`config.mk`:
```
export PLATFORM = asap7
export DESIGN_NAME = pixel_frame_writer
export DESIGN_NICKNAME = d
export VERILOG_FILES = /design/src/rtl/pixel_frame_writer.sv
export SDC_FILE = /design/constraint.sdc
export NUM_CORES = 1
export LEC_CHECK = 0
export BUFFER_PORTS_ARGS = -buffer_cell BUFx2_ASAP7_75t_R
export CAP_MARGIN = 20
export CORE_MARGIN = 1
export CORE_UTILIZATION = 53
export CORNER = WC
export DETAILED_ROUTE_END_ITERATION = 6
export GPL_TIMING_DRIVEN = 0
export PLACE_DENSITY = 0.78
export SLEW_MARGIN = 5
export SYNTH_ARGS = -nofsm -noshare
export SYNTH_HDL_FRONTEND = slang
export SYNTH_SLANG_ARGS = --single-unit
```
`constraint.sdc`:
```
# times in ps, capacitances in fF
create_clock -name clk -period 450 [get_ports clk]
set_input_delay 45 -clock clk [delete_from_list [all_inputs] [get_ports clk]]
set_output_delay 45 -clock clk [all_outputs]
set_load 5 [all_outputs]
```
`src/rtl/pixel_frame_writer.sv`:
```
// Buffers a valid/ready pixel stream in a small FIFO and writes one frame
// sequentially into memory. Optional frame checksum: define PIXEL_CHECKSUM_EN.
module pixel_frame_writer #(
   parameter int IMG_WIDTH  = 256,
   parameter int IMG_HEIGHT = 384,
   parameter int ADDR_W     = 17,
   parameter int FIFO_DEPTH = 4
) (
   input  logic              clk,
   input  logic              rst_n,
   input  logic              start_i,
   input  logic              in_valid_i,
   input  logic [7:0]        in_pixel_i,
   output logic              in_ready_o,
   output logic              mem_we_o,
   output logic [ADDR_W-1:0] mem_addr_o,
   output logic [7:0]        mem_wdata_o,
   input  logic              mem_ready_i,
   output logic              busy_o,
   output logic              frame_done_o,
   output logic [15:0]       checksum_o
);

   localparam int CNT_W = ADDR_W + 1;
   localparam int PTR_W = $clog2(FIFO_DEPTH);
   localparam logic [CNT_W-1:0] TOTAL_C = CNT_W'(IMG_WIDTH * IMG_HEIGHT);
   localparam logic [PTR_W:0]   DEPTH_C = (PTR_W + 1)'(FIFO_DEPTH);

   typedef enum logic [1:0] {
      ST_IDLE  = 2'd0,
      ST_RUN   = 2'd1,
      ST_DRAIN = 2'd2,
      ST_DONE  = 2'd3
   } state_t;

   state_t           state_q, state_d;
   logic [CNT_W-1:0] acc_q, acc_d;
   logic [CNT_W-1:0] wr_q, wr_d;
   logic [7:0]       fifo_mem_q [FIFO_DEPTH];
   logic [PTR_W-1:0] wptr_q, wptr_d;
   logic [PTR_W-1:0] rptr_q, rptr_d;
   logic [PTR_W:0]   count_q, count_d;
   logic             full_s, empty_s, in_ready_s, push_s, pop_s, clr_s;
   logic [7:0]       head_s;

   // Full/empty come from the registered occupancy, so a same-cycle pop never frees a slot
   assign full_s     = (count_q == DEPTH_C);
   assign empty_s    = (count_q == '0);
   assign in_ready_s = (state_q == ST_RUN) & ~full_s;
   assign push_s     = in_valid_i & in_ready_s;
   assign pop_s      = ~empty_s & mem_ready_i;
   assign head_s     = fifo_mem_q[rptr_q];

   assign in_ready_o   = in_ready_s;
   assign mem_we_o     = ~empty_s;
   assign mem_wdata_o  = empty_s ? 8'h00 : head_s;
   assign mem_addr_o   = wr_q[ADDR_W-1:0];
   assign busy_o       = (state_q == ST_RUN) | (state_q == ST_DRAIN);
   assign frame_done_o = (state_q == ST_DONE);

   // FIFO pointer and occupancy next-state
   always_comb begin
      wptr_d  = wptr_q;
      rptr_d  = rptr_q;
      count_d = count_q;
      if (push_s) begin
         wptr_d = wptr_q + PTR_W'(1);
      end else begin
         wptr_d = wptr_q;
      end
      if (pop_s) begin
         rptr_d = rptr_q + PTR_W'(1);
      end else begin
         rptr_d = rptr_q;
      end
      if (push_s && !pop_s) begin
         count_d = count_q + (PTR_W + 1)'(1);
      end else if (pop_s && !push_s) begin
         count_d = count_q - (PTR_W + 1)'(1);
      end else begin
         count_d = count_q;
      end
   end

   // FIFO storage; contents are only observed through the occupancy-gated head
   always_ff @(posedge clk) begin
      if (push_s) begin
         fifo_mem_q[wptr_q] <= in_pixel_i;
      end
   end

   // Frame sequencing and accept/write counters
   always_comb begin
      state_d = state_q;
      acc_d   = acc_q;
      wr_d    = pop_s ? (wr_q + CNT_W'(1)) : wr_q;
      clr_s   = 1'b0;
      case (state_q)
         ST_IDLE: begin
            if (start_i) begin
               state_d = ST_RUN;
               acc_d   = '0;
               wr_d    = '0;
               clr_s   = 1'b1;
            end else begin
               state_d = ST_IDLE;
            end
         end
         ST_RUN: begin
            if (push_s) begin
               acc_d = acc_q + CNT_W'(1);
               if ((acc_q + CNT_W'(1)) == TOTAL_C) begin
                  state_d = ST_DRAIN;
               end else begin
                  state_d = ST_RUN;
               end
            end else begin
               state_d = ST_RUN;
            end
         end
         ST_DRAIN: begin
            if (pop_s && ((wr_q + CNT_W'(1)) == TOTAL_C)) begin
               state_d = ST_DONE;
            end else begin
               state_d = ST_DRAIN;
            end
         end
         ST_DONE: begin
            state_d = ST_IDLE;
         end
         default: begin
            state_d = ST_IDLE;
         end
      endcase
   end

   // State, counter and pointer registers
   always_ff @(posedge clk or negedge rst_n) begin
      if (!rst_n) begin
         state_q <= ST_IDLE;
         acc_q   <= '0;
         wr_q    <= '0;
         wptr_q  <= '0;
         rptr_q  <= '0;
         count_q <= '0;
      end else begin
         state_q <= state_d;
         acc_q   <= acc_d;
         wr_q    <= wr_d;
         wptr_q  <= wptr_d;
         rptr_q  <= rptr_d;
         count_q <= count_d;
      end
   end

`ifdef PIXEL_CHECKSUM_EN
   logic [15:0] csum_q, csum_d;

   // Wrap-around sum of every pixel actually written to memory
   always_comb begin
      csum_d = csum_q;
      if (clr_s) begin
         csum_d = 16'h0000;
      end else if (pop_s) begin
         csum_d = csum_q + {8'h00, head_s};
      end else begin
         csum_d = csum_q;
      end
   end

   // Checksum accumulator
   always_ff @(posedge clk or negedge rst_n) begin
      if (!rst_n) begin
         csum_q <= 16'h0000;
      end else begin
         csum_q <= csum_d;
      end
   end

   assign checksum_o = csum_q;
`else
   logic unused_clr_s;
   assign unused_clr_s = clr_s;
   assign checksum_o   = 16'h0000;
`endif

endmodule
```
-- Yosys cells after proc, flatten, opt, wreduce, memory -nomap -nowiden
Memory sizes are Yosys's and may differ from the RTL's.
Index checks and enable logic that the tools add are counted.
- $add $sub $neg: 6
- equality and inequality tests: 8
- bitwise gates (word level): 6
- mux-type cells: 16
- reductions and logical operators: 10
- operator list (kind ; number):
    18-bit 2-to-1 mux ; 5
    18-bit by 1-bit adder with 18-bit output (second input constant) ; 2
    18-bit by 17-bit equality test with 1-bit output (second input constant) ; 2
    18-bit one-hot mux with 2 select lines ; 1
    8-bit 2-to-1 mux ; 1
    2-bit one-hot mux with 4 select lines ; 1
    3-bit 2-to-1 mux ; 2
    2-bit by 1-bit adder with 2-bit output (second input constant) ; 2
    2-bit equality test (second input constant) ; 2
    1-bit 2-to-1 mux ; 4
    2-bit 2-to-1 mux ; 2
    2-bit != test (second input constant) ; 2
    2-bit nonzero test ; 2
    3-bit by 1-bit adder with 3-bit output (second input constant) ; 1
    1-bit AND ; 3
    3-bit equality test (second input constant) ; 1
    1-bit logical AND ; 3
    3-bit logical NOT ; 1
    3-bit AND reduction ; 1
    3-bit by 1-bit subtractor with 3-bit output (second input constant) ; 1
    2-bit by 1-bit equality test with 1-bit output (second input constant) ; 1
    1-bit logical NOT ; 2
    2-bit logical NOT ; 1
    1-bit NOT ; 2
    1-bit OR ; 1
- input port bits: 13
- logic and storage cells: 53
- register bits after elaboration: 45
- memories kept: 1
- output and inout port bits: 45
- bits in writable memories: 32
- memory list (memory ; depth ; bits a word ; rd ports ; clocked after Yosys merged registers in ; wr ports ; line ; source):
    fifo_mem_q ; 4 ; 8 ; 1 ; 0 ; 1 ; 39 ; logic [7:0] fifo_mem_q [FIFO_DEPTH];

-- Longest topological paths before layout
Gate-level depths: netlist of run 1.
- word-level depth: 8
- depth in mapped cells: 8
- gate-level depth less buffers: 6

-- Worst setup path before layout of run 1
OpenSTA, ideal clock, no wires.
- kind: register to register
- start: register acc_q[1]
- end: register acc_q[14]
- slack: -12.0 ps
- data arrival time: 428.7 ps
- stages on the path, launching flop included: 6
- clock period less this slack: 462.0 ps
- cell sequence: DFFASRHQNx1 OR4x1 OR4x1 OR5x1 XOR2x2 AND2x4
- longest elaborated chain between the ends: 3
- ends and longest elaborated chain (element ; line ; source):
    start, declared ; 37 ; logic [CNT_W-1:0] acc_q, acc_d;
    start signal, assigned ; 141 ; acc_q <= '0;
    start signal, assigned ; 148 ; acc_q <= acc_d;
    18-bit by 1-bit adder with 18-bit output ; 111 ; acc_d = acc_q + CNT_W'(1);
    18-bit 2-to-1 mux ; 110 ; if (push_s) begin
    18-bit one-hot mux with 2 select lines ; 98 ; case (state_q)
No other way between the ends. The select of a mux whose other input is x is not followed.
A chain may end at the register's enable or synchronous reset.

-- Worst setup path in the final report of run 1
- start: register acc_q[2]
- end: register acc_q[14]
The elaborated chain is that of the path after synthesis.

==> results.md, run 1 <==
- Outcome: complete, no violations
- Final Slew Violations: 0
- Area occupied by multi-input gates: 27.31 µm²
- Proportion of layout cells with a drive suffix above 1: 0.4338
- Reg2reg path depth: 5
- Fill cells: approximately 610
- Slowest cell delay on critical path: 109 ps
- Post-synth top area share: 0.2831
- Routed Antenna Nets: 0
- WL M2: 419 µm
- Total CTS buffers: 9
- IO Port Bufs: 41
- Worst setup path endpoint: acc_q[14]
- Time the worst path needs with I/O delays and setup: 448.8 ps
- Die Wd: 12.66 µm
- Gpl congestion: 0.5089
- Reg clk slew, reported paths: 59 ps
- Crit path max fanout: 5
- Core Footprint: ~110 µm²
- Crit path cell chain: OR4x1 > OR4x1 > OR5x1 > XOR2x2 > AND2x4
- M4 routed WL: 92 µm
- Cell area after placement: slightly below 70 µm²
- Top cells by count, synth: INVx1, NAND2x1, BUFx2, DFFASRHQNx1, OA21x2
- Critical path required time: 519 ps
- Peak Freq: 2228 MHz
- Setup TNS: 0 ps
- Final Util: 0.6748
- Most numerous cell on the critical path: OR4x1
- Area of the mapped netlist: roughly 60 µm²
- CP Launch Type: register
- Sequential cell area: 26.39 µm²
- Reg2reg start: acc_q[2]
- Buffers and inverters on the worst path: 0
- Highest routed layer: M5
- RSZ-0062 raised after global routing: yes
- Synth-to-layout area growth: 24.80%
- Wire per inst: 1.603 µm
- N_diodes: 0
- Final Hold Fails: 0
- Power Total: 0.8016 mW
- Sequential area share after synthesis: 0.4379
- Row Count: 39
- Total of max-cap violations: 0
- M3 wire length: 581 µm
- Top_reg_cell synth: DFFASRHQNx1
- First-pass GRT wire length: roughly 1900 µm
- Post-DP HPWL: 798 µm
- Die H: 12.66 µm
- Fin crit share: 0.9974
- Slew of the pin with the lowest slew margin: 113.3 ps
- Post-synth ARST share: 0.5844
- Ports: 58
- Xor/xnor share of the synthesized area: 0.05371
- Synth warn: 1
- Cell family with most CP delay: simple AND/OR/NAND/NOR gates
- GRT Residual Overflow: 0
- Main combinational cell family by area after synthesis: simple AND/OR/NAND/NOR gates
- Crit path depth: 5
- Max IR drop VDD: 6.547 mV
- Remaining DRCs: 0
- H-tree Lvls: 3
- CTS root buf: BUFx2
- Worst-skew pair later-pin latency: 98 ps
- 1st-iter DRT viols: between 100 and 150
- Hold crit path type: input port to register
- Final setup viols: 0
- Clock buffer depth: 2
- Vias in the first global route: 4160
- Slowest-stage cell, CP: DFFASRHQNx1
- Drt via density: roughly 6.3
- Setup CP Type: register to register
- Die area: 160.3 µm²
- Yosys reg bits: 77
- Rel. slew slack: 0.6461
- Data arrival time of the worst path: 518 ps
- Setup crit end kind: register
- Pre-antenna DRT Iters: 3
- Yosys top cell by area: DFFASRHQNx1
- Mapped Cells: 455
- Worst setup path startpoint: acc_q[2]
- Simple-Gate Fraction of Synth Area: 0.2354
- Vias: ~4500
- Lkg Pwr: 856.4 nW
- Maximum number of pins on one net before global-route repair: 21
- Yosys cell types: 29
- Complex-gate fraction of the synthesized area: 0.1621
- WL final: 1130 µm
- CTS tree: built
- Pwr Density: about 11000 mW/mm²
- Flop2flop setup slack: 1 ps
- Reg2Reg Capture Point: acc_q[14]
- Clock Sinks: 77
- Nets: 635
- Avg Inst Size Synth: 0.1324 µm²
- Synth top area cells: DFFASRHQNx1, DFFHQNx1, NAND2x1
- Post-synthesis adder-cell area fraction: 0
- Gr usage total: 0.08837
- Fin area: approximately 75 µm²
- Initial Util: 0.5407
- Setup Skew: approximately 10 ps
==> worst min-delay path by stage <==
stage             startpoint                to  slack, ps  cells past startpoint
5_1_grt        in_pixel_i[7]  fifo_mem_q[3][7]        0.3                      3
3_5_place_dp           rst_n         wptr_q[0]         65                      1
3_3_place_gp        wr_q[17]          wr_q[17]         87                      1
6_report       in_pixel_i[7]  fifo_mem_q[3][7]          7                      3
2_1_floorplan          rst_n          acc_q[0]         17                      0
4_1_cts        in_pixel_i[1]  fifo_mem_q[0][1]          2                      3
==> flip-flops by register name, summed over array words and instances, names as in the netlist <==
| name | flops |
|---|---|
| wptr_q | 2 |
| rptr_q | 2 |
| wr_q | 18 |
| acc_q | 18 |
| fifo_mem_q | 32 |
| count_q | 3 |
| state_q | 2 |
==> per-stage QoR <==
step	setup WS, ps	std cells	hold slack, ps
global route	-14.51	705	0.2689
detailed placement	-37.10	635	64.77
global placement	-30.80	633	86.97
CTS	-0.1712	690	2.148
finish	1.164	705	7.238
floorplan	-10.19	514	16.75
==> timing repair <==
item	CTS	global route
cloned	1	0
hold buffers	12	6
hold endpoints to repair	45	10
pin swaps	2	10
setup buffers	28	11
gates resized for setup	27	20
setup endpoints to repair	55	46
==> routing by layer <==
layer  vias to the layer above  global-route usage
M5                           0             0.02940
M7                           -                   0
M1                        1747                   -
M2                        2415              0.1960
M3                         250              0.1861
M4                          45             0.01988
M6                           0                   0
==> tightest hold or removal path, cell delays in order <==
cell and delay, ps:
BUFx2 23, BUFx2 32, OA21x2 36
==> placed cells by master, fill, tap and decap left out, types with 2 or more instances in the layout <==
| master | count |
|---|---|
| BUFx2 | 141 |
| NAND2x1 | 54 |
| INVx1 | 53 |
| DFFASRHQNx1 | 45 |
| TIEHIx1 | 45 |
| OA21x2 | 42 |
| DFFHQNx1 | 32 |
| OR4x1 | 23 |
| AND3x1 | 22 |
| OA211x2 | 19 |
| TIELOx1 | 16 |
| AO21x1 | 14 |
| OR3x1 | 13 |
| AND2x2 | 12 |
| XNOR2x2 | 12 |
| NOR2x1 | 11 |
| BUFx6f | 10 |
| OR5x1 | 8 |
| BUFx3 | 8 |
| OAI21x1 | 7 |
| AOI21x1 | 7 |
| XOR2x2 | 6 |
| OR2x2 | 6 |
| BUFx4f | 5 |
| INVx2 | 2 |
| INVx3 | 2 |
| BUFx12f | 2 |
| XNOR2x1 | 2 |
| AND4x1 | 2 |
==> cells by family (layout without fill, tap and decap cells) <==
group,count (synthesis),after routing
XOR/XNOR,20,20
AO/OA/AOI/OAI,91,91
AND/OR/NAND/NOR,154,154
buffers and inverters,111,224
other,2,61
flip-flops,77,77
==> cell type report <==
type,instances,area share
repair inverters,1,0.0009694
flip-flops and latches,77,0.3509
plain buffers,52,0.05933
repair buffers,100,0.1066
tie cells,61,0.03548
clock inverters,1,0.0005816
well taps,78,0.03024
inverters,55,0.03276
clock buffers,15,0.01997
multi-input cells,265,0.3631
==> power by group <==
part           total [mW]  switching (mW)  internal, mW  leakage, nW
Sequential          0.265          0.0407         0.224          195
Clock              0.0954          0.0522        0.0432         24.4
Combinational       0.441           0.205         0.235          637
Total               0.802           0.298         0.503          856
Note: power is estimated with default switching activity, not from simulation.
==> inputs of run 2 (changes only) <==
Settings changed: GPL_TIMING_DRIVEN 0 to not set.
==> run 2 against run 1 <==
The run now ends with negative setup slack unresolved. Clock-buffer cell count shrank 3. Flip-flop and latch count unchanged. Register-to-register slack better by 6 ps. Non-clock buffer count is 30 lower. Critical path type is now register to primary output. Highest routed layer unchanged.
==> results.md, run 2 (synthesized netlist as in run 1, its figures left out) <==
- Outcome: finished, violations left
- Failing checks: negative setup slack
- Top reg by flops: fifo_mem_q
- Most frequent cells in the layout: BUFx2, NAND2x1, INVx1
- Data arrival time of the worst path: 412 ps (-106 ps)
- Fill cells: 585 (-3.5%)
- Die H: 12.66 µm (unchanged)
- Flop2flop setup slack: 7 ps (+6 ps)
- Psw: 0.2956 mW (-0.88%)
- Initial Util: 0.5407 (unchanged)
- Internal power: 0.4948 mW (-1.6%)
- Slew of the pin with the lowest slew margin: 157.3 ps (+44.09 ps)
- Reg power frac: 0.332 (about the same)
- CTS tree: built
- Remaining DRCs: 0 (unchanged)
- CP Launch Type: register
- Pwr Density: 10880 mW/mm² (+2.1%)
- Post-DP HPWL: 754.1 µm (-5.5%)
- 1st-iter DRT viols: 82 (-35%)
- Total of max-cap violations: 0 (unchanged)
- WL final: 1055 µm (-6.6%)
- Core Footprint: 111.5 µm² (unchanged)
- Reg2reg start: acc_q[10]
- Setup WS post-layout: -7.471 ps (-8.635 ps)
- Reg2Reg Capture Point: acc_q[14]
- Max FFs per register: 32 (unchanged)
- Final Hold Fails: 0 (unchanged)
- Vias in the first global route: 3966 (-4.7%)
- Switch share: 0.3736 (+0.001632)
- Min Hold Slack: 13.26 ps (+6.019 ps)
- First-pass GRT wire length: 1740 µm (-7.4%)
- Clk pwr share: 0.122 (+0.003)
- Setup crit end kind: primary output
- Die area: 160.3 µm² (unchanged)
- Top Registers: fifo_mem_q: 32 flops, acc_q: 18 flops, wr_q: 18 flops
- Pre-antenna DRT Iters: 3 (unchanged)
- Drt via density: 6.381 (+0.94%)
- Lkg Pwr: 786.7 nW (-8.1%)
- Routed Antenna Nets: 0 (unchanged)
- H-tree Lvls: 3 (unchanged)
- Synth-to-layout area growth: 20.64%
- Time the worst path needs with I/O delays and setup: 457.5 ps (+8.635 ps)
- Setup CP Type: register to primary output
- Die Wd: 12.66 µm (unchanged)
- Ports: 58 (unchanged)
- Most common cell after layout, fill and taps aside: BUFx2
- Gr usage total: 0.08139 (-0.006977)
- Maximum number of pins on one net before global-route repair: 33 (+57%)
- Row Count: 39 (unchanged)
- Clock Sinks: 77 (unchanged)
- Nets: 604 (-4.9%)
- Proportion of layout cells with a drive suffix above 1: 0.4060 (-0.02777)
- Total CTS buffers: 9 (unchanged)
- Reg2reg path depth: 5 (unchanged)
- N_diodes: 0 (unchanged)
- Crit path max fanout: 8 (+3)
- Vias: 4301 (-3.5%)
- Worst-skew pair later-pin latency: 100 ps (+2 ps)
- IO Port Bufs: 41 (unchanged)
- Wire per inst: 1.565 µm (-2.3%)
- GRT Residual Overflow: 0 (unchanged)
- RSZ-0062 raised after global routing: yes
- Peak Freq: 2186 MHz (-1.9%)
- CTS root buf: BUFx2
- Power Total: 0.7911 mW (-1.3%)
- Max IR drop VDD: 6.262 mV (-4.4%)
- Critical path required time: 405 ps (-114 ps)
- Reg clk slew, reported paths: 63 ps (+4 ps)
- Gpl congestion: 0.5336 (+4.9%)
- Final Slew Violations: 0 (unchanged)
- Clock buffer depth: 2 (unchanged)
- Final setup viols: 7 (+7)
- Hold crit path type: input port to async pin
- Comb pwr share: 0.546 (-0.004)
- Setup Skew: 11.25 ps (+1.045 ps)
- Fin crit share: 1.017 (+0.01919)
- Pre-CTS WS: 14.94 ps (+52.04 ps)
- Final Util: 0.6523 (-0.02250)
- Rel. slew slack: 0.5083 (-0.1378)
run 2: cell count changes in the layout (fill, tap and decap cells not counted), sizes merged:
cell  change
INV       +2
BUF      -33
run 2: worst max path at each step:
| stage | slack (ps) | start | endpoint | cells past startpoint |
|---|---|---|---|---|
| global route | -28 | rptr_q[0] | mem_wdata_o[6] | 6 |
| finish | -7 | rptr_q[0] | mem_wdata_o[6] | 6 |
| global placement | 20 | acc_q[3] | acc_q[14] | 5 |
| floorplan | -10 | acc_q[1] | acc_q[14] | 5 |
| detailed placement | 15 | acc_q[9] | acc_q[14] | 5 |
| CTS | -8 | rptr_q[0] | mem_wdata_o[7] | 5 |
run 2: power by group through the flow:
stage | registers, mW | logic (mW) | clock network, mW
floorplan | 0.273 | 0.315 | 0
global placement | 0.268 | 0.377 | 0
detailed placement | 0.269 | 0.382 | 0
CTS | 0.264 | 0.414 | 0.0975
global route | 0.267 | 0.450 | 0.103
finish | 0.263 | 0.432 | 0.0965
run 2: area by class of cell:
| type | instances | area [µm²] | share of cell area |
|---|---|---|---|
| Clock buffer | 12 | 1.239 | 0.01705 |
| Multi-Input combinational cell | 265 | 27.22 | 0.3744 |
| Tie cell | 61 | 2.668 | 0.03670 |
| Sequential cell | 77 | 26.39 | 0.3630 |
| Tap cell | 78 | 2.274 | 0.03129 |
| Inverter | 55 | 2.435 | 0.03349 |
| Timing Repair Buffer | 122 | 10.12 | 0.1392 |
| Clock inverter | 4 | 0.3499 | 0.004813 |
run 2: per-stage QoR:
step / TNS [ps] / instance area [µm²] / std cells
final: -26.44 / 72.70 / 674
after detailed placement: 0 / 67.36 / 620
after floorplan: -14.05 / 62.91 / 514
after global routing: -200.4 / 72.70 / 674
after global placement: 0 / 67.36 / 620
after CTS: -32.18 / 71.33 / 660
run 2: worst max-delay path, cell delays in order (launching register included):
cell and delay, ps:
DFFASRHQNx1 101, BUFx3 38, BUFx6f 34, NAND2x1 14
OA211x2 55, OA21x2 40, BUFx6f 30
run 2: timing repair:
item                                    in CTS  in global routing
setup buffers                                2                  8
endpoints found under the setup margin       9                 21
hold buffers                                23                  4
resized for setup                           25                 12
endpoints found under the hold margin       55                 12
cloned                                       0                  2
pin swaps                                    0                 14
run 2: layer usage:
metal,wire (µm),GRT usage
M7,0,0
M4,88,0.01718
M3,514,0.1608
M2,409,0.1883
M5,42,0.03371
M6,0,0
==> inputs of run 3 (changes only) <==
Settings changed: BUFFER_PORTS_ARGS -buffer_cell BUFx2_ASAP7_75t_R to -buffer_cell BUFx3_ASAP7_75t_R.
==> run 3 against run 2 <==
The flow still finishes with violations (negative setup slack). Worst setup slack improved by 7.0 ps. Combinational power increased by 1%. Via count decreased by 1.8%. Register-to-register slack got worse by 4 ps. Flip-flop and latch count unchanged. Routed wire length increased by 1.1%. First-iteration DRC count increased by 16%. Sequential power about the same. Power increased by 4.2%. Non-clock buffer count decreased by 8.
==> results.md, run 3 (synthesized netlist as in run 1, its figures left out) <==
- Outcome: finished, violations left
- Failing checks: negative setup slack
- IO Port Bufs: 41 (unchanged)
- Setup Skew: 12.88 ps (+1.629 ps)
- M3 wire length: 525 µm (+2.1%)
- 1st-iter DRT viols: 95 (+16%)
- Post-DP HPWL: 730.2 µm (-3.2%)
- RSZ-0062 raised after global routing: yes
- Clock Sinks: 77 (unchanged)
- Critical path required time: 405 ps (about the same)
- Routed Antenna Nets: 0 (unchanged)
- Pwr Density: 11240 mW/mm² (+3.2%)
- Final setup viols: 1 (-6)
- Maximum number of pins on one net before global-route repair: 46 (+39%)
- Vias: 4225 (-1.8%)
- Min Hold Slack: 17.91 ps (+4.652 ps)
- Top Registers: fifo_mem_q: 32 flops, acc_q: 18 flops, wr_q: 18 flops
- Initial Util: 0.5407 (unchanged)
- Power Total: 0.8240 mW (+4.2%)
- Clock buffer depth: 2 (unchanged)
- Die area: 160.3 µm² (unchanged)
- Setup crit end kind: primary output
- Reg2Reg Capture Point: acc_q[14]
- Die Wd: 12.66 µm (unchanged)
- Crit path max fanout: 19 (+11)
- Wire per inst: 1.602 µm (+2.4%)
- Setup CP Type: register to primary output
- Peak Freq: 2220 MHz (+1.6%)
- Max IR drop VDD: 6.644 mV (+6.1%)
- Most frequent cells in the layout: BUFx2, INVx1, NAND2x1
- Nets: 596 (-1.3%)
- Final Slew Violations: 0 (unchanged)
- First-pass GRT wire length: 1742 µm (+0.11%)
- Lkg Pwr: 820.9 nW (+4.3%)
- Worst setup path endpoint: mem_wdata_o[3]
- CP Launch Type: register
- Max FFs per register: 32 (unchanged)
- Fin crit share: 1.001 (-0.01562)
- Time the worst path needs with I/O delays and setup: 450.4 ps (-7.028 ps)
- Synth-to-layout area growth: 21.70%
- Worst setup path startpoint: rptr_q[0]
- CTS tree: built
- Reg clk slew, reported paths: 63 ps (about the same)
- Die H: 12.66 µm (unchanged)
- H-tree Lvls: 3 (unchanged)
- Gpl congestion: 0.5245 (-1.7%)
- Ports: 58 (unchanged)
- Fin area: 73.34 µm² (+0.88%)
- M4 routed WL: 89 µm (+1.1%)
- Remaining DRCs: 0 (unchanged)
- GRT Residual Overflow: 0 (unchanged)
- Dpl cells: 616 (-0.65%)
- N_diodes: 0 (unchanged)
- Row Count: 39 (unchanged)
- Worst-skew pair later-pin latency: 103 ps (+3 ps)
- Final Util: 0.6580 (+0.005756)
- Hold Path Origin: mem_ready_i
- WL M2: 413 µm (+0.98%)
- Vias in the first global route: 3958 (-0.20%)
- Pre-antenna DRT Iters: 2 (-1)
- Reg2reg start: acc_q[10]
- Setup WS post-layout: -0.4429 ps (+7.028 ps)
- Pre-CTS WS: 15.83 ps (+0.8886 ps)
- Fill cells: 568 (-2.9%)
- Core Footprint: 111.5 µm² (unchanged)
- Hold crit path type: input port to register
- Setup TNS: -0.4429 ps (+26.00 ps)
- Total of max-cap violations: 0 (unchanged)
- Final Hold Fails: 0 (unchanged)
- WL final: 1067 µm (+1.1%)
- Drt via density: 6.344 (-0.59%)
- Reg2reg path depth: 5 (unchanged)
- Gr usage total: 0.08196 (+0.0005660)
- Flop2flop setup slack: 3 ps (-4 ps)
- Cell area after placement: 67.62 µm² (+0.39%)
- Most common cell after layout, fill and taps aside: BUFx2
- Data arrival time of the worst path: 405 ps (-7 ps)
- Slew of the pin with the lowest slew margin: 162.3 ps (+4.941 ps)
- Rel. slew slack: 0.4929 (-0.01544)
- CTS root buf: BUFx2
- Proportion of layout cells with a drive suffix above 1: 0.4014 (-0.004680)
- Total CTS buffers: 9 (unchanged)
- Top reg by flops: fifo_mem_q
- Fin cells: 666 (-1.2%)
## run 3: where the power goes
group	total [mW]	internal (mW)	switching [mW]	leakage, nW
registers	0.263	0.224	0.0390	195
logic	0.438	0.235	0.202	587
clock network	0.123	0.0624	0.0605	38.9
total	0.824	0.521	0.302	821
## run 3: critical path, stage by stage, from the launching register on
cell,delay (ps)
DFFASRHQNx1,111
BUFx6f,49
NAND2x1,17
OA211x2,53
OA21x2,40
BUFx6f,30
## run 3: cell type report
class                   instances  area (µm²)  area share
clock buffers                  12       1.735     0.02366
clock inverters                 4      0.3791    0.005169
inverters                      55       2.435     0.03320
multi-input cells             265       27.45      0.3744
flip-flops and latches         77       26.39      0.3598
well taps                      78       2.274     0.03101
tie cells                      61       2.668     0.03638
repair buffers                114       10.00      0.1364
## run 3: timing repair
action / in CTS / in global routing
pin swaps: 1 / 4
endpoints found under the hold margin: 78 / 0
endpoints found under the setup margin: 8 / 46
hold buffers: 22 / 0
setup buffers: 7 / 3
gates cloned: 0 / 2
## run 3: worst min-delay path by stage
| stage | endpoint | slack (ps) | cells after the start |
|---|---|---|---|
| after global routing | count_q[2] | 6 | 4 |
| final | count_q[2] | 18 | 4 |
| after floorplan | acc_q[0] | 17 | 0 |
| after global placement | fifo_mem_q[0][5] | 87 | 2 |
| after CTS | count_q[2] | 12 | 4 |
| after detailed placement | fifo_mem_q[0][5] | 86 | 2 |
## run 3: routing by layer
layer,global-route usage,vias up,share of wire
M7,0,-,0
M6,0,0,0
M5,0.03422,0,0.037
M4,0.02012,46,0.083
M3,0.1619,218,0.49
M2,0.1867,2293,0.39
M1,-,1668,-
